## src/rtl/mem_port_arbiter.sv

```systemverilog
// Two-master (instruction fetch / load-store) arbiter for the shared memory port.
// Round-robin pick, one transaction in flight, response timeout, registered outputs.
module mem_port_arbiter #(
   parameter int unsigned TIMEOUT = 15
) (
   input  logic        clk,
   input  logic        rst,
   input  logic        if_req,
   input  logic [31:0] if_addr,
   output logic        if_rvalid,
   output logic [31:0] if_rdata,
   output logic        if_err,
   input  logic        ls_req,
   input  logic        ls_wr,
   input  logic [3:0]  ls_mask,
   input  logic [31:0] ls_addr,
   input  logic [31:0] ls_wdata,
   output logic        ls_rvalid,
   output logic [31:0] ls_rdata,
   output logic        ls_err,
   output logic        mem_req,
   output logic        mem_wr,
   output logic [3:0]  mem_mask,
   output logic [31:0] mem_addr,
   output logic [31:0] mem_wdata,
   input  logic        mem_gnt,
   input  logic        mem_rvalid,
   input  logic [31:0] mem_rdata
);

   // state | meaning
   // IDLE  | waiting for a request; round-robin pick on a tie
   // REQ   | mem_req held with stable address/data until mem_gnt
   // RSP   | waiting for mem_rvalid while the timeout counter runs
   // DONE  | one-cycle completion pulse to the owner; requests not sampled

   typedef enum logic [1:0] {IDLE, REQ, RSP, DONE} state_t;

   localparam logic       OWN_IF = 1'b0;
   localparam logic       OWN_LS = 1'b1;
   localparam logic [7:0] TO_LIM = 8'(TIMEOUT);

   state_t      state_q, state_d;
   logic        owner_q, owner_d;
   logic        last_q, last_d;
   logic [7:0]  cnt_q, cnt_d;

   logic        mem_req_d, mem_wr_d;
   logic [3:0]  mem_mask_d;
   logic [31:0] mem_addr_d, mem_wdata_d;
   logic        if_rvalid_d, if_err_d, ls_rvalid_d, ls_err_d;
   logic [31:0] if_rdata_d, ls_rdata_d;

   logic        pick_ls;
   logic        rsp_end;
   logic [31:0] rsp_data;

   // LS wins only when IF is absent or IF was served last.
   assign pick_ls  = ls_req & (~if_req | (last_q == OWN_IF));
   assign rsp_end  = mem_rvalid | (cnt_q == TO_LIM);
   // Stores return zero; a timeout (no mem_rvalid) also returns zero.
   assign rsp_data = (mem_rvalid & mem_wr) ? mem_rdata : 32'h0;

   // Next-state and next-output computation.
   always_comb begin
      state_d     = state_q;
      owner_d     = owner_q;
      last_d      = last_q;
      cnt_d       = cnt_q;
      mem_req_d   = mem_req;
      mem_wr_d    = mem_wr;
      mem_mask_d  = mem_mask;
      mem_addr_d  = mem_addr;
      mem_wdata_d = mem_wdata;
      if_rvalid_d = 1'b0;
      if_rdata_d  = if_rdata;
      if_err_d    = if_err;
      ls_rvalid_d = 1'b0;
      ls_rdata_d  = ls_rdata;
      ls_err_d    = ls_err;

      case (state_q)
         IDLE: begin
            if (if_req | ls_req) begin
               owner_d   = pick_ls;
               mem_req_d = 1'b1;
               state_d   = REQ;
               if (pick_ls) begin
                  mem_wr_d    = ls_wr;
                  mem_mask_d  = ls_wr ? 4'b1111 : ls_mask;
                  mem_addr_d  = ls_addr;
                  mem_wdata_d = ls_wdata;
               end else begin
                  mem_wr_d    = 1'b1;
                  mem_mask_d  = 4'b1111;
                  mem_addr_d  = if_addr;
                  mem_wdata_d = 32'h0;
               end
            end
         end
         REQ: begin
            if (mem_gnt) begin
               mem_req_d = 1'b0;
               cnt_d     = 8'd0;
               state_d   = RSP;
            end
         end
         RSP: begin
            if (rsp_end) begin
               state_d = DONE;
               if (owner_q == OWN_LS) begin
                  ls_rvalid_d = 1'b1;
                  ls_rdata_d  = rsp_data;
                  ls_err_d    = ~mem_rvalid;
               end else begin
                  if_rvalid_d = 1'b1;
                  if_rdata_d  = rsp_data;
                  if_err_d    = ~mem_rvalid;
               end
            end else begin
               cnt_d = cnt_q + 8'd1;
            end
         end
         DONE: begin
            last_d     = owner_q;
            if_rdata_d = 32'h0;
            if_err_d   = 1'b0;
            ls_rdata_d = 32'h0;
            ls_err_d   = 1'b0;
            state_d    = IDLE;
         end
         default: state_d = IDLE;
      endcase
   end

   // State and output registers with synchronous reset.
   always_ff @(posedge clk) begin
      if (rst) begin
         state_q   <= IDLE;
         owner_q   <= OWN_IF;
         last_q    <= OWN_LS;
         cnt_q     <= 8'd0;
         mem_req   <= 1'b0;
         mem_wr    <= 1'b0;
         mem_mask  <= 4'b0000;
         mem_addr  <= 32'h0;
         mem_wdata <= 32'h0;
         if_rvalid <= 1'b0;
         if_rdata  <= 32'h0;
         if_err    <= 1'b0;
         ls_rvalid <= 1'b0;
         ls_rdata  <= 32'h0;
         ls_err    <= 1'b0;
      end else begin
         state_q   <= state_d;
         owner_q   <= owner_d;
         last_q    <= last_d;
         cnt_q     <= cnt_d;
         mem_req   <= mem_req_d;
         mem_wr    <= mem_wr_d;
         mem_mask  <= mem_mask_d;
         mem_addr  <= mem_addr_d;
         mem_wdata <= mem_wdata_d;
         if_rvalid <= if_rvalid_d;
         if_rdata  <= if_rdata_d;
         if_err    <= if_err_d;
         ls_rvalid <= ls_rvalid_d;
         ls_rdata  <= ls_rdata_d;
         ls_err    <= ls_err_d;
      end
   end

endmodule

```

## config.mk

```make
export PLATFORM = ihp-sg13g2
export DESIGN_NAME = mem_port_arbiter
export DESIGN_NICKNAME = d
export VERILOG_FILES = /design/src/rtl/mem_port_arbiter.sv
export SDC_FILE = /design/constraint.sdc
export NUM_CORES = 1
export LEC_CHECK = 0
export ABC_AREA = 1
export BUFFER_PORTS_ARGS = -buffer_cell sg13g2_buf_2
export CORE_MARGIN = 35
export CORE_UTILIZATION = 55
export CTS_CLUSTER_SIZE = 5
export DETAILED_ROUTE_END_ITERATION = 10
export GPL_ROUTABILITY_DRIVEN = 0
export PLACE_DENSITY = 0.87
export SLEW_MARGIN = 20
export SYNTH_ARGS = -nofsm -noshare
export SYNTH_HDL_FRONTEND = slang
export SYNTH_SLANG_ARGS = --single-unit
```

## constraint.sdc

```tcl
create_clock -name clk -period 1.7 [get_ports clk]
set_clock_uncertainty 0.05 [all_clocks]
set_input_delay 0.34 -clock clk [delete_from_list [all_inputs] [get_ports clk]]
set_output_delay 0.34 -clock clk [all_outputs]
set_load 0.005 [all_outputs]
```

## ihp-sg13g2_excerpts/config.mk

```make
# Excerpt of ihp-sg13g2/config.mk
# The design's config.mk overrides what is set with ?=.
export DONT_USE_CELLS += \
sg13g2_lgcp_1 \
sg13g2_sighold \
sg13g2_slgcp_1 \
sg13g2_dfrbp_2
export IO_PLACER_V ?= Metal2
export IO_PLACER_H ?= Metal3
export MIN_ROUTING_LAYER    ?= Metal2
export MAX_ROUTING_LAYER    ?= Metal5
```

## ihp-sg13g2_excerpts/tech.lef

```lef
# Excerpt of ihp-sg13g2/lef/sg13g2_tech.lef
LAYER Metal2
  TYPE ROUTING ;
  DIRECTION VERTICAL ;
  PITCH 0.48 ;
  WIDTH 0.20 ;
END Metal2
LAYER Metal3
  TYPE ROUTING ;
  DIRECTION HORIZONTAL ;
  PITCH 0.42 ;
  WIDTH 0.20 ;
END Metal3
LAYER Metal4
  TYPE ROUTING ;
  DIRECTION VERTICAL ;
  PITCH 0.48 ;
  WIDTH 0.20 ;
END Metal4
LAYER Metal5
  TYPE ROUTING ;
  DIRECTION HORIZONTAL ;
  PITCH 0.42 ;
  WIDTH 0.20 ;
END Metal5
# Excerpt of ihp-sg13g2/lef/sg13g2_stdcell.lef
SITE CoreSite
  CLASS CORE ;
  SIZE 0.48 BY 3.78 ;
END CoreSite
```

## ihp-sg13g2_excerpts/setRC.tcl

```tcl
# Excerpt of ihp-sg13g2/setRC.tcl
# Resistance in kohm and capacitance in pF, per um of wire. Final timing uses extracted values instead.
set_layer_rc -layer Metal2 -resistance 2.53519E-03 -capacitance 1.69121E-04
set_layer_rc -layer Metal3 -resistance 1.54329E-03 -capacitance 1.82832E-04
set_layer_rc -layer Metal4 -resistance 6.31424E-04 -capacitance 1.66454E-04
set_layer_rc -layer Metal5 -resistance 6.84051E-04 -capacitance 8.57431E-05
set_wire_rc -signal -resistance 2.07259E-03 -capacitance 1.73072E-04
set_wire_rc -clock -resistance 2.48603E-03 -capacitance 1.44812E-04
```

## ihp-sg13g2_excerpts/cells.lib

```liberty
/* Parts of the Liberty data used for synthesis and timing (excerpt, values as in the source). It
   holds, for a selection of cell families, the type with the most total area after synthesis of the
   first run. Some cells of the worst setup path after synthesis of the first run are included.
   Delay tables are given for some arcs of that path. Further tables are examples, with their first
   few index points only. Everything else is left out. */
/* ihp-sg13g2/lib/sg13g2_stdcell_typ_1p20V_25C.lib */
library (sg13g2_stdcell_typ_1p20V_25C) {
  delay_model : table_lookup;
  capacitive_load_unit (1,pf);
  leakage_power_unit : "1pW";
  time_unit : "1ns";
  voltage_unit : "1V";
  nom_temperature : 25;
  nom_voltage : 1.2;
  operating_conditions (sg13g2_stdcell_typ_1p20V_25C) {
    process : 1;
    temperature : 25;
    voltage : 1.2;
  }
  power_lut_template (POWER_7x7ds1) {
    variable_1 : input_transition_time;
    variable_2 : total_output_net_capacitance;
  }
  lu_table_template (TIMING_DELAY_7x7ds1) {
    variable_1 : input_net_transition;
    variable_2 : total_output_net_capacitance;
  }
  power_lut_template (passive_POWER_7x1ds1) {
    variable_1 : input_transition_time;
  }
  cell (sg13g2_a221oi_1) {
    area : 14.5152;
    cell_leakage_power : 157.856;
    pin (Y) {
      direction : "output";
      function : "!((A1*A2)+(B1*B2)+C1)";
    }
    pin (A1) {
      direction : "input";
      capacitance : 0.00296655;
      rise_capacitance : 0.00294125;
      fall_capacitance : 0.00299185;
    }
    pin (A2) {
      direction : "input";
      capacitance : 0.00300247;
      rise_capacitance : 0.00305076;
      fall_capacitance : 0.00295419;
    }
    pin (B1) {
      direction : "input";
      capacitance : 0.00292453;
      rise_capacitance : 0.00291621;
      fall_capacitance : 0.00293285;
    }
    pin (B2) {
      direction : "input";
      capacitance : 0.00302059;
      rise_capacitance : 0.00308525;
      fall_capacitance : 0.00295594;
    }
    pin (C1) {
      direction : "input";
      capacitance : 0.0028559;
      rise_capacitance : 0.00293337;
      fall_capacitance : 0.00277843;
    }
  }
  cell (sg13g2_buf_1) {
    area : 7.2576;
    cell_leakage_power : 110.317;
    pin (X) {
      direction : "output";
      function : "A";
    }
    pin (A) {
      direction : "input";
      capacitance : 0.00226339;
      rise_capacitance : 0.00229273;
      fall_capacitance : 0.00223405;
    }
  }
  cell (sg13g2_buf_8) {
    area : 23.5872;
    pin (X) {
      direction : "output";
      function : "A";
      timing () {
        related_pin : "A";
        timing_sense : positive_unate;
        timing_type : combinational;
        cell_rise (TIMING_DELAY_7x7ds1) {
          index_1 ("0.0186, 0.0966, 0.174, 0.3294, 0.6408, 1.263, 2.5074");
          index_2 ("0.001, 0.1872, 0.312, 0.5184, 0.864, 1.44, 2.4");
          values ( \
            "0.0558704, 0.128711, 0.172578, 0.244419, 0.365035, 0.565099, 0.898737", \
            "0.0936785, 0.167695, 0.211413, 0.283443, 0.403843, 0.604508, 0.938082", \
            "0.118276, 0.194256, 0.23788, 0.309986, 0.430223, 0.630608, 0.964049", \
            "0.153844, 0.234287, 0.277558, 0.348997, 0.468887, 0.668695, 1.00243", \
            "0.202884, 0.292883, 0.335451, 0.406911, 0.526009, 0.725633, 1.05896", \
            "0.269509, 0.377137, 0.419155, 0.489546, 0.608051, 0.806617, 1.13888", \
            "0.359444, 0.487487, 0.536873, 0.606497, 0.725066, 0.923544, 1.25452" \
          );
        }
      }
    }
    pin (A) {
      direction : "input";
      capacitance : 0.00856578;
      rise_capacitance : 0.00870885;
      fall_capacitance : 0.00842272;
    }
  }
  cell (sg13g2_dfrbpq_1) {
    area : 48.9888;
    cell_leakage_power : 510.516;
    pin (Q) {
      direction : "output";
      function : "IQ";
      timing () {
        related_pin : "CLK";
        timing_sense : non_unate;
        timing_type : rising_edge;
        cell_rise (TIMING_DELAY_7x7ds1) {
          index_1 ("0.0186, 0.0966, 0.174, 0.3294, 0.6408, 1.263, 2.5074");
          index_2 ("0.001, 0.0234, 0.039, 0.0648, 0.108, 0.18, 0.3");
          values ( \
            "0.156312, 0.221556, 0.264872, 0.336742, 0.456284, 0.655461, 0.98727", \
            "0.193883, 0.259702, 0.303134, 0.374646, 0.494267, 0.693571, 1.02603", \
            "0.219552, 0.28525, 0.328671, 0.400172, 0.519756, 0.718981, 1.05283", \
            "0.258003, 0.323679, 0.367198, 0.438686, 0.558207, 0.75734, 1.0894", \
            "0.313349, 0.378983, 0.422406, 0.494019, 0.613563, 0.812697, 1.14462", \
            "0.389671, 0.455303, 0.498808, 0.570266, 0.689911, 0.889149, 1.22102", \
            "0.492522, 0.55849, 0.601935, 0.673454, 0.793027, 0.992345, 1.32417" \
          );
        }
      }
    }
    pin (CLK) {
      direction : "input";
      capacitance : 0.00276968;
      rise_capacitance : 0.00296935;
      fall_capacitance : 0.00253673;
      internal_power () {
        rise_power (passive_POWER_7x1ds1) {
          index_1 ("0.0186, 0.0966");
          values ( \
            "0.0110468, 0.0106605" \
          );
        }
      }
    }
    pin (D) {
      direction : "input";
      capacitance : 0.00141962;
      rise_capacitance : 0.00140953;
      fall_capacitance : 0.00142972;
    }
    pin (RESET_B) {
      direction : "input";
      capacitance : 0.00508666;
      rise_capacitance : 0.00509659;
      fall_capacitance : 0.00507838;
    }
    ff (IQ,IQN) {
      clear : "RESET_B'";
      clocked_on : "CLK";
      next_state : "D";
    }
  }
  cell (sg13g2_nand2_1) {
    area : 7.2576;
    cell_leakage_power : 81.2456;
    pin (Y) {
      direction : "output";
      function : "!(A*B)";
      internal_power () {
        related_pin : "B";
        rise_power (POWER_7x7ds1) {
          index_1 ("0.0186, 0.0966");
          index_2 ("0.001, 0.0234, 0.039");
          values ( \
            "0.00191815, 0.00206323, 0.00203896", \
            "0.00176814, 0.00192937, 0.00193448" \
          );
        }
      }
    }
    pin (A) {
      direction : "input";
      capacitance : 0.00288593;
      rise_capacitance : 0.00292764;
      fall_capacitance : 0.00284422;
    }
    pin (B) {
      direction : "input";
      capacitance : 0.00297812;
      rise_capacitance : 0.00309603;
      fall_capacitance : 0.0028602;
    }
  }
  cell (sg13g2_nand2_2) {
    area : 10.8864;
    pin (Y) {
      direction : "output";
      function : "!(A*B)";
      timing () {
        related_pin : "A";
        timing_sense : negative_unate;
        timing_type : combinational;
        cell_fall (TIMING_DELAY_7x7ds1) {
          index_1 ("0.0186, 0.0966, 0.174, 0.3294, 0.6408, 1.263, 2.5074");
          index_2 ("0.001, 0.0468, 0.078, 0.1296, 0.216, 0.36, 0.6");
          values ( \
            "0.027759, 0.128487, 0.194985, 0.3049, 0.488909, 0.795165, 1.30555", \
            "0.0486642, 0.169885, 0.237191, 0.347275, 0.531201, 0.837848, 1.34838", \
            "0.0604594, 0.205843, 0.277278, 0.388975, 0.572965, 0.879277, 1.39052", \
            "0.0763355, 0.262417, 0.345925, 0.467489, 0.655471, 0.962134, 1.4726", \
            "0.099341, 0.346731, 0.452737, 0.598365, 0.809961, 1.12933, 1.64114", \
            "0.131764, 0.467953, 0.607116, 0.796369, 1.05556, 1.42464, 1.97195", \
            "0.178595, 0.631576, 0.82412, 1.07624, 1.41814, 1.88283, 2.53313" \
          );
        }
      }
    }
    pin (A) {
      direction : "input";
      capacitance : 0.00559162;
      rise_capacitance : 0.00568422;
      fall_capacitance : 0.00549903;
    }
    pin (B) {
      direction : "input";
      capacitance : 0.00571313;
      rise_capacitance : 0.00595231;
      fall_capacitance : 0.00547395;
    }
  }
  cell (sg13g2_nor2_1) {
    area : 7.2576;
    cell_leakage_power : 82.9235;
    pin (Y) {
      direction : "output";
      function : "!(A+B)";
    }
    pin (A) {
      direction : "input";
      capacitance : 0.00304068;
      rise_capacitance : 0.00301218;
      fall_capacitance : 0.00306918;
    }
    pin (B) {
      direction : "input";
      capacitance : 0.00291906;
      rise_capacitance : 0.00299277;
      fall_capacitance : 0.00284534;
    }
  }
}
```

======== The excerpt's cells in the synthesized netlist of the first run ========
cells by type
  cell type                      count  area (sq um)
  dfrbpq_1                       150    7348.3
  nand2_1                        123    892.7
  nor2_1                         108    783.8
  a221oi_1                       36     522.5
  buf_1                          61     442.7
  nand2_2                        3      32.7
  buf_8                          1      23.6
  types not in the excerpt (16)  342    3123.1
  all cells                      824    13169.4

======== Slew, load and delay along the worst setup path after synthesis of the first run ========
No wires, ideal clock.
start of the path
  kind .................................... flip-flop to flip-flop
  launch clock arrival .................... 0.0000 ns
arc by arc
  cell type  timing arc  edge in and out  slew at the input (ns)  fanout  output load (pF)  cell delay (ns)  output arrival (ns)
  dfrbpq_1   CLK->Q      rise->rise       0.0000                  5       0.0170            0.1939           0.1939
  nand2_2    A->Y        rise->fall       0.0787                  3       0.0111            0.0696           0.2635
  nor3_2     C->Y        fall->rise       0.0549                  5       0.0171            0.1308           0.3943
  nand2_2    A->Y        rise->fall       0.1450                  2       0.0056            0.0696           0.4640
  nand3_1    A->Y        fall->rise       0.0506                  2       0.0116            0.0694           0.5333
  buf_8      A->X        rise->rise       0.0697                  10      0.0319            0.0929           0.6262
  nand3_1    A->Y        rise->fall       0.0315                  1       0.0036            0.0638           0.6900
  buf_4      A->X        fall->fall       0.0585                  6       0.0173            0.0930           0.7830
  buf_4      A->X        fall->fall       0.0296                  10      0.0224            0.0825           0.8656
  nor2b_1    B_N->Y      fall->fall       0.0323                  1       0.0031            0.0698           0.9354
  nor2_1     A->Y        fall->rise       0.0244                  1       0.0014            0.0461           0.9815
end of the path
  arrival time ............................ 0.9815 ns
  required time ........................... 1.5292 ns
  setup slack ............................. 0.5478 ns

==> results.py, run 1 <==
metrics = {
    "logic_synthesis": {
        "ys_types": 23,
        "synth.ff_latch_count": 150,
        "synth-warning-count": 1,
        "syn_area_per_cell_sq_um": 16.0,
        "synth-seq-area-share_pct": 55.8,
        "syn_area_sq_um": 13200,
        "postSynthCellCount": 824,
    },
    "floorplan": {
        "tap-cell-count": 0,
        "die_h_um": 225,
        "start_util_pct": 56.4,
        "ioPinCount": 277,
        "coreArea_sq_um": 23400,
        "die-area_sq_um": 50500,
        "die_x_um": 225,
        "fp-row-count": 40,
    },
    "routing": {
        "metal2_length_um": 20400,
        "vias": 7711,
        "drtAntennaViolNets": 0,
        "wire_per_inst_um": 29.0,
        "vias_per_cell": 5.75,
        "drt_iter0_markers": 637,
        "metal4WireLength_um": 2590,
        "wirelength_um": 38900,
        "drc": 0,
        "drtPass1Iterations": 4,
        "wl_metal3_um": 16000,
    },
    "clock_network": {
        "cts_inserted_buffers": 49,
        "cts_buffer_depth": 3,
        "cts_tree": "built",
        "cts.clk_slew.worst_paths_ns": 0.03,
        "insertion_delay_ns": 0.37,
        "cts_max_level": 5,
        "cts.sinks": 150,
        "cts-root-buf": "buf_8",
        "cts_hold_buf": 0,
    },
    "layout": {
        "diodes": 0,
        "fin_cells": 1342,
        "final_cell_mix": "286 x buf_2, 150 x dfrbpq_1, 150 x tiehi",
        "layout_commonest_cell": "buf_2",
        "drive_gt1_share_pct": 25.5,
        "nets": 1473,
        "areaGrowthSynthToFinish_pct": 40.5,
        "fill_cells": 914,
    },
    "pwr": {
        "clkPwrFrac_pct": 36.8,
        "p_sw_share_pct": 20.4,
        "vdd_drop_max_uv": 7090,
        "leakagePower_nw": 447,
        "power_switching_w": 0.00223,
        "seqPwrFrac_pct": 49.5,
        "p_int_w": 0.00872,
        "p_per_area_nw_per_um2": 592,
        "pwr-share-comb_pct": 13.8,
    },
    "critical_path": {
        "crit_path_top_delay_cell": "dfrbpq_1",
        "crit_path_max_fanout": 8,
        "cp.buffers_inverters": 3,
        "critPathLaunchType": "register",
        "crit_path_end_kind": "register",
        "cp_cell_sequence": "nand2_2 -> nor3_2 -> nand2_2 -> nand3_1 -> buf_1 -> buf_1 -> buf_2 -> nand4_1 -> nand2_1 -> nor2_1",
        "worst-setup-path-type": "reg -> reg",
        "crit_arrival_ns": 1.74,
        "critPathTopFamily": "simple AND/OR/NAND/NOR gates",
        "slowest_delay_ns": 0.22,
        "required_ns": 1.90,
    },
    "run_status": {
        "violations": "fanout limit",
        "run_status": "finished with violations",
    },
    "place": {
        "port_buffers": 276,
        "hpwlAfterDp_um": 31700,
        "dpl.cell_count": 1283,
    },
    "timing": {
        "slew_viol_final": 0,
        "fmax_mhz": 647,
        "hold_violations": 0,
        "fin_crit_ns": 1.55,
        "period_share_pct": 91.0,
        "tns_ns": 0,
        "tightest_slew_ns": 0.327,
        "rsz0062_at_grt": "no",
        "drv_fanout": 1,
        "setup_viol": 0,
        "slew_headroom_pct": 86.9,
    },
    "global_route": {
        "grt_pass1_vias": 7299,
        "gr-total-overflow": 0,
        "grt_max_degree": 17,
        "antenna_found_initial": 0,
        "grt_util_all_layers_pct": 9.97,
        "grt_pass1_wl_um": 56300,
    },
    "flow_run": {
        "drv_cap": 0,
    },
    "min_path": {
        "holdCritPathClass": "in -> reg",
    },
}
-- stage by stage --
stage               hold slack (ns)  worst slack (ns)  util, %  power, W  instance area (sq um)
finish                       0.0840             0.153     79.2    0.0110                  18500
global route                 0.0714           0.00737     79.2    0.0113                  18500
CTS                          0.0633             0.141     79.2    0.0110                  18500
detailed placement            0.242             0.157     72.5   0.00693                  16900
global placement              0.232             0.258     72.5   0.00688                  16900
floorplan                     0.207             0.548        -   0.00622                  14300
-- layout make-up --
type,count,area [sq um],area share (%)
Tie cell,150,1090,5.88
Clock buffer,49,1500,8.13
Multi-Input combinational cell,538,4860,26.3
Sequential cell,150,7350,39.7
Inverter,57,312,1.69
Clock inverter,10,54.4,0.294
Timing Repair Buffer,388,3330,18.0
-- cells in the mapped netlist, drive strengths merged --
| cell type | number | area (sq um) |
|---|---|---|
| a21o | 1 | 12.7 |
| a21oi | 46 | 417 |
| a221oi | 36 | 523 |
| a22oi | 34 | 369 |
| buf | 78 | 644 |
| dfrbpq | 150 | 7350 |
| inv | 57 | 312 |
| nand2 | 126 | 925 |
| nand2b | 5 | 45.4 |
| nand3 | 41 | 372 |
| nand4 | 66 | 719 |
| nor2 | 110 | 806 |
| nor2b | 67 | 608 |
| nor3 | 3 | 34.5 |
| o21ai | 3 | 27.2 |
| tiehi | 1 | 7.26 |
-- registers in the layout, indices dropped and copies added, names as in the netlist, 2 cells and up --
name / count
mem_mask: 4
cnt_q: 8
mem_addr: 32
ls_rdata: 32
if_rdata: 32
mem_wdata: 32
state_q: 2
-- power groups by stage --
stage | sequential [W] | combinational (W) | clock, W
floorplan | 0.00544 | 0.000783 | 0
detailed placement | 0.00545 | 0.00148 | 0
global route | 0.00544 | 0.00167 | 0.00423
finish | 0.00542 | 0.00151 | 0.00403
global placement | 0.00544 | 0.00144 | 0
CTS | 0.00542 | 0.00150 | 0.00406
-- routing by layer --
metal   global-route usage, %  vias up  share of wire, %
Metal1                      -     3809                 -
Metal2                   26.4     3529                52
Metal3                   14.3      373                41
Metal4                  0.522        0               6.6
Metal5                      0        -                 0
-- worst paths after layout --
check | startpoint | endpoint | slack, ns | depth (start not counted)
setup / recovery | cnt_q[0] | if_rdata[28] | 0.15 | 10
hold / removal | mem_gnt | state_q[0] | 0.08 | 2
setup reg to reg | cnt_q[0] | if_rdata[28] | 0.15 | 10
hold reg to reg | mem_addr[12] | mem_addr[12] | 0.25 | 2
-- cells by family (layout without fill, tap and decap cells) --
| logic type | Yosys count | in the layout | synth area share, % |
|---|---|---|---|
| buffers and inverters | 135 | 504 | 7.26 |
| AOI/OAI and AO/OA | 120 | 120 | 10.2 |
| other | 1 | 150 | 0.0551 |
| and+or+nand+nor | 418 | 418 | 26.6 |
| DFF | 150 | 150 | 55.8 |
-- what timing repair did --
item | in CTS | in global routing
resized for setup | 0 | 2
setup buffers | 0 | 0
setup endpoints to repair | 0 | 9
No activity file was read; power rests on OpenSTA's default activity.
==> inputs of run 2 (changes only) <==
ABC_AREA = 0   (was 1)
PLACE_DENSITY = 0.88   (was 0.87)
SLEW_MARGIN = 40   (was 20)
==> run 2 against run 1 <==
  * The flow still finishes with violations (fanout limit)
  * Count of clock-buffer cells in the layout unchanged
  * First-iteration DRC count down 10%
  * Maximum frequency grew 11%
  * Synthesized cell count shrank 13%
  * Design area shrank 3.6%
  * Clock power barely moved
  * Final cell count is 8.0% lower
  * Worst setup slack gained 0.15 ns
  * Sequential cell count did not move
  * Power fell by 10%
==> results.py, run 2 <==
metrics = {
    "layout": {
        "diodes": 0,
        "layout_commonest_cell": "buf_2",
        "final_cell_mix": "285 x buf_2, 177 x o21ai_1, 150 x dfrbpq_1, 150 x tiehi, 110 x a21oi_1",
        "fin_cells": 1234,
        "design_area_sq_um": 17800,
        "areaGrowthSynthToFinish_pct": 38.5,
        "final_util_pct": 79.2,
        "drive_gt1_share_pct": 27.8,
        "nets": 1365,
    },
    "logic_synthesis": {
        "synth_compound_area_share_pct": 20.6,
        "syn_area_sq_um": 12900,
        "yosys.area_share.simple_pct": 13.9,
        "ys.flop_type": "dfrbpq_1",
        "postSynthCellCount": 721,
        "synth_common_cells": "177 x o21ai_1, 150 x dfrbpq_1, 110 x a21oi_1",
        "synth_top_area_cell": "dfrbpq_1",
        "synth_comb_area_leader": "compound AO/OA/AOI/OAI gates",
        "synthTopCellsByArea": "dfrbpq_1 57%, o21ai_1 12%, a21oi_1 7.8%",
        "synth_most_common_cell": "o21ai_1",
        "synth.ff_latch_count": 150,
        "synthMuxAreaShare_pct": 0,
        "syn_area_per_cell_sq_um": 17.8,
        "synth-warning-count": 1,
        "synth-seq-area-share_pct": 57.1,
        "synth-xor-area-share_pct": 0.113,
        "yosysTopAreaCellShare_pct": 57.1,
        "ys_types": 34,
    },
    "critical_path": {
        "startpoint": "state_q[1]",
        "crit_arrival_ns": 1.57,
        "worst-setup-path-type": "reg -> reg",
        "rrSetupSlack_ns": 0.31,
        "crit_path_top_delay_cell": "or3_1",
        "r2r_cells": 6,
        "timing.rr.end": "mem_wdata[23]",
        "critPathCapture": "mem_wdata[23]",
        "slowest_delay_ns": 0.26,
        "cp.depth": 6,
        "required_ns": 1.87,
        "cp.buffers_inverters": 3,
        "critPathLaunchType": "register",
        "worst_path_most_repeated_cell": "buf_1",
        "crit_path_end_kind": "register",
        "cp_cell_sequence": "buf_1 -> or3_1 -> buf_1 -> buf_1 -> nand2_1 -> a21oi_1",
        "critPathTopFamily": "buffers and inverters",
        "r2r-start": "state_q[1]",
        "crit_path_max_fanout": 8,
    },
    "pwr": {
        "power_switching_w": 0.00176,
        "p_sw_share_pct": 17.9,
        "vdd_drop_max_uv": 9400,
        "leakagePower_nw": 445,
        "p_total_w": 0.00982,
        "p_per_area_nw_per_um2": 551,
        "seqPwrFrac_pct": 51.2,
        "p_int_w": 0.00807,
        "pwr-share-comb_pct": 7.8,
        "clkPwrFrac_pct": 41.1,
    },
    "place": {
        "hpwlAfterDp_um": 31400,
        "dpl.cell_count": 1175,
        "port_buffers": 276,
        "place_area_sq_um": 16300,
    },
    "clock_network": {
        "cts_tree": "built",
        "cts-root-buf": "buf_8",
        "cts.sinks": 150,
        "cts.clk_slew.worst_paths_ns": 0.02,
        "insertion_delay_ns": 0.37,
        "cts.repair.resized": 0,
        "cts_hold_buf": 0,
        "cts_inserted_buffers": 49,
        "cts_setup_buffers": 0,
        "cts_max_level": 5,
        "cts_buffer_depth": 3,
    },
    "timing": {
        "tightest_slew_ns": 0.250,
        "slew_headroom_pct": 90.0,
        "drv_fanout": 1,
        "fmax_mhz": 718,
        "period_share_pct": 82.0,
        "slew_viol_final": 0,
        "fin_crit_ns": 1.39,
        "tns_ns": 0,
        "rsz0062_at_grt": "no",
        "hold_violations": 0,
        "setup_viol": 0,
    },
    "run_status": {
        "violations": "fanout limit",
        "run_status": "finished with violations",
    },
    "routing": {
        "metal2_length_um": 20300,
        "wire_per_inst_um": 31.6,
        "drc": 0,
        "drt_iter0_markers": 571,
        "drtAntennaViolNets": 0,
        "drtPass1Iterations": 5,
        "wl_metal3_um": 16600,
        "metal4WireLength_um": 2050,
        "wirelength_um": 38900,
        "vias": 7135,
        "vias_per_cell": 5.78,
    },
    "global_route": {
        "grt_util_all_layers_pct": 10.1,
        "antenna_found_initial": 0,
        "gr-total-overflow": 0,
        "grt_pass1_vias": 7020,
        "grt_max_degree": 17,
        "grt_pass1_wl_um": 54700,
    },
    "floorplan": {
        "coreArea_sq_um": 22500,
        "die_h_um": 223,
        "fp-row-count": 39,
        "ioPinCount": 277,
        "die_x_um": 223,
        "die-area_sq_um": 49700,
        "tap-cell-count": 0,
        "start_util_pct": 57.2,
    },
    "min_path": {
        "holdCritPathClass": "in -> reg",
    },
    "flow_run": {
        "drv_cap": 0,
    },
}
-- run 2: changes by cell type in the layout (fill, tap and decap cells not counted), moves of 35 or more --
cell,delta
o21ai_1,+174
nor2_1,-98
a21oi_1,+64
nor2b_1,-64
nand4_1,-61
nand2_1,-54
inv_1,-44
a221oi_1,-35
-- run 2: cell type report --
type	instances	area, sq um
tie	150	1090
clock inverter	10	54.4
sequential	150	7350
multi-input combinational	483	4460
timing repair buffer	379	3300
fill	837	4680
inverter	13	72.6
clock buffer	49	1500
-- run 2: worst min-delay path, stage by stage --
cell	delay (ns)
buf_2	0.06
inv_1	0.03
a21oi_1	0.05
-- run 2: how the worst min path moves through the flow --
stage | startpoint | end | slack [ns] | depth (start not counted)
floorplan | if_rdata[0] | if_rdata[0] | 0.23 | 2
global placement | ls_rdata[5] | ls_rdata[5] | 0.23 | 2
detailed placement | ls_rdata[22] | ls_rdata[22] | 0.23 | 2
CTS | ls_mask[3] | mem_mask[3] | 0.07 | 3
global route | ls_wdata[3] | mem_wdata[3] | 0.05 | 3
finish | ls_mask[3] | mem_mask[3] | 0.09 | 3
-- run 2: kinds of logic after synthesis --
group                     Yosys count
buffers and inverters              87
and+or+nand+nor                   191
other                               1
xor gates and xnor gates            1
DFF                               150
AOI/OAI and AO/OA                 291
-- run 2: per-stage QoR --
step	worst slack, ns	hold slack, ns
detailed placement	0.132	0.233
global route	0.193	0.0532
CTS	0.296	0.0678
finish	0.306	0.0921
floorplan	0.471	0.228
global placement	0.190	0.228
-- run 2: metal layers --
layer | vias to the layer above | GRT usage [%] | share of wire, %
Metal5 | - | 0 | 0
Metal4 | 0 | 0.440 | 5.3
Metal3 | 295 | 15.5 | 43
Metal2 | 3309 | 25.7 | 52
Metal1 | 3531 | - | -
-- run 2: power groups by stage --
stage	Combinational, W	Clock [W]	Sequential, W
2_1_floorplan	0.000424	0	0.00505
3_3_place_gp	0.000719	0	0.00506
3_5_place_dp	0.000738	0	0.00506
4_1_cts	0.000749	0.00405	0.00503
5_1_grt	0.000837	0.00421	0.00503
6_report	0.000766	0.00403	0.00503
==> inputs of run 3 (changes only) <==
ABC_AREA = 1   (was 0)
CORE_UTILIZATION = 51   (was 55)
PLACE_DENSITY = 0.82   (was 0.88)
clock period = 1.43 ns   (was 1.7 ns; I/O delays follow)
==> run 3 against run 2 <==
  * The run still ends with fanout limit unresolved
  * Sequential cell count did not move
  * Count of clock-buffer cells in the layout did not move
  * Via count rose by 6.1%
  * Clock power rose by 19%
  * Core utilization fell by 2.9 points
  * Power rose by 34%
  * First-iteration DRC count rose by 3.7%
  * Worst hold slack got worse by 0.060 ns
  * Sequential power rose by 28%
  * Sequential share of layout area fell by 2.5 points
  * Register-to-register slack got worse by 0.21 ns
  * Largest cell class unchanged
==> results.py, run 3 (synthesis results as in run 1) <==
metrics = {
    "run_status": {
        "run_status": "finished with violations",
        "violations": "fanout limit",
    },
    "critical_path": {
        "critPathLaunchType": "register",
        "crit_arrival_ns": 1.53,
        "rrSetupSlack_ns": 0.1,
        "worst-setup-path-type": "reg -> reg",
        "crit_path_max_fanout": 8,
        "required_ns": 1.63,
        "crit_path_end_kind": "register",
    },
    "global_route": {
        "grt_pass1_vias": 7495,
        "grtUsagemetal2_pct": 24.1,
        "grt_util_all_layers_pct": 9.52,
        "grtUsagemetal3_pct": 14.4,
        "grt_pass1_wl_um": 57400,
        "gr-total-overflow": 0,
        "grt_max_degree": 17,
        "grt-busiest-layer": "Metal2",
        "antenna_found_initial": 0,
        "metal4_usage_pct": 0.562,
    },
    "routing": {
        "drc": 0,
        "drtPass1Iterations": 5,
        "drtAntennaViolNets": 0,
        "metal4WireLength_um": 1970,
        "vias_per_cell": 5.49,
        "wl_metal3_um": 16500,
        "vias": 7567,
        "metal2_length_um": 20900,
        "drt_iter0_markers": 592,
        "wire_per_inst_um": 28.5,
        "wirelength_um": 39300,
    },
    "floorplan": {
        "die_x_um": 231,
        "ioPinCount": 277,
        "die_h_um": 231,
        "coreArea_sq_um": 24800,
        "die-area_sq_um": 53200,
        "fp-row-count": 41,
        "tap-cell-count": 0,
        "start_util_pct": 53.0,
    },
    "layout": {
        "layout_commonest_cell": "buf_2",
        "design_area_sq_um": 19000,
        "final_util_pct": 76.3,
        "final_cell_mix": "299 x buf_2, 150 x dfrbpq_1, 150 x tiehi",
        "areaGrowthSynthToFinish_pct": 44.0,
        "nets": 1510,
        "drive_gt1_share_pct": 26.6,
        "diodes": 0,
    },
    "pwr": {
        "p_sw_share_pct": 20.3,
        "vdd_drop_max_uv": 26300,
        "pwr-share-comb_pct": 14.6,
        "seqPwrFrac_pct": 49.0,
        "power_switching_w": 0.00266,
        "clkPwrFrac_pct": 36.4,
        "leakagePower_nw": 504,
        "p_per_area_nw_per_um2": 693,
        "p_int_w": 0.0105,
    },
    "timing": {
        "fin_crit_ns": 1.33,
        "slew_viol_final": 0,
        "slew_headroom_pct": 88.0,
        "hold_violations": 0,
        "drv_fanout": 1,
        "period_share_pct": 93.0,
        "rsz0062_at_grt": "no",
        "fmax_mhz": 752,
        "tightest_slew_ns": 0.300,
        "setup_viol": 0,
    },
    "clock_network": {
        "cts-root-buf": "buf_8",
        "cts_tree": "built",
        "cts_inserted_buffers": 49,
        "cts.clk_slew.worst_paths_ns": 0.03,
        "cts.sinks": 150,
        "cts_hold_buf": 0,
        "insertion_delay_ns": 0.37,
        "cts_max_level": 5,
        "cts_buffer_depth": 3,
    },
    "place": {
        "hpwlAfterDp_um": 32400,
        "place_area_sq_um": 17300,
        "port_buffers": 276,
    },
    "min_path": {
        "holdCritPathClass": "in -> reg",
    },
    "flow_run": {
        "drv_cap": 0,
    },
}
run 3: changes by cell type in the layout (fill, tap and decap cells not counted), moves of 7 or more:
| cell | previous run | this run |
|---|---|---|
| buf_1 | 92 | 114 |
| o21ai_1 | 177 | 3 |
| a21oi_1 | 110 | 46 |
| a22oi_1 | 2 | 34 |
| nor2b_1 | 3 | 67 |
| a221oi_1 | 1 | 36 |
| buf_2 | 285 | 299 |
| nand4_1 | 5 | 66 |
| nand2_1 | 69 | 123 |
| and3_1 | 32 | 0 |
| buf_8 | 35 | 42 |
| inv_1 | 22 | 66 |
| nor2_1 | 10 | 108 |
run 3: final timing paths:
| path | start | endpoint | cells past startpoint |
|---|---|---|---|
| worst max-delay path | cnt_q[7] | ls_rdata[2] | 11 |
| worst min-delay path | mem_gnt | state_q[0] | 2 |
| worst max register to register | cnt_q[7] | ls_rdata[2] | 11 |
| worst min register to register | cnt_q[5] | cnt_q[5] | 2 |
run 3: metrics by stage:
stage / cells / total power [W] / TNS, ns / worst slack [ns] / hold slack [ns]
floorplan: 973 / 0.00739 / 0 / 0.278 / 0.207
global placement: 1311 / 0.00828 / 0 / 0.0500 / 0.223
detailed placement: 1315 / 0.00836 / -0.289 / -0.0724 / 0.230
CTS: 1375 / 0.0132 / 0 / 0.0380 / 0.0174
global route: 1379 / 0.0136 / 0 / 0.000112 / 0.0122
finish: 1379 / 0.0131 / 0 / 0.0998 / 0.0322
run 3: critical path: stages (launching register included):
cell	delay [ns]
dfrbpq_1	0.16
inv_1	0.07
nand2b_1	0.08
nor2_1	0.08
nand2_2	0.07
nand3_1	0.06
buf_4	0.11
buf_2	0.13
buf_1	0.16
nand4_1	0.14
nand2_1	0.07
nor2_1	0.03
run 3: area by class of cell:
type                       count  area (sq um)
timing repair buffer         425          3800
clock inverter                10          54.4
sequential                   150          7350
inverter                      57           312
multi-input combinational    538          4860
fill                        1090          5880
clock buffer                  49          1500
tie                          150          1090
run 3: metal layers:
layer | share of wire, % | vias up
Metal4 | 5.0 | 2
Metal2 | 53 | 3388
Metal3 | 42 | 299
Metal5 | 0.069 | -
Metal1 | - | 3878
run 3: power by group through the flow:
stage / combinational [W] / clock [W] / sequential, W
CTS: 0.00190 / 0.00481 / 0.00644
global route: 0.00214 / 0.00501 / 0.00647
global placement: 0.00182 / 0 / 0.00647
floorplan: 0.000931 / 0 / 0.00646
detailed placement: 0.00187 / 0 / 0.00648
finish: 0.00192 / 0.00478 / 0.00644
run 3: repair_timing:
item / CTS / global route
setup buffers: 1 / 4
gates resized for setup: 0 / 13
pin swaps: 1 / 3
endpoints found under the setup margin: 3 / 61
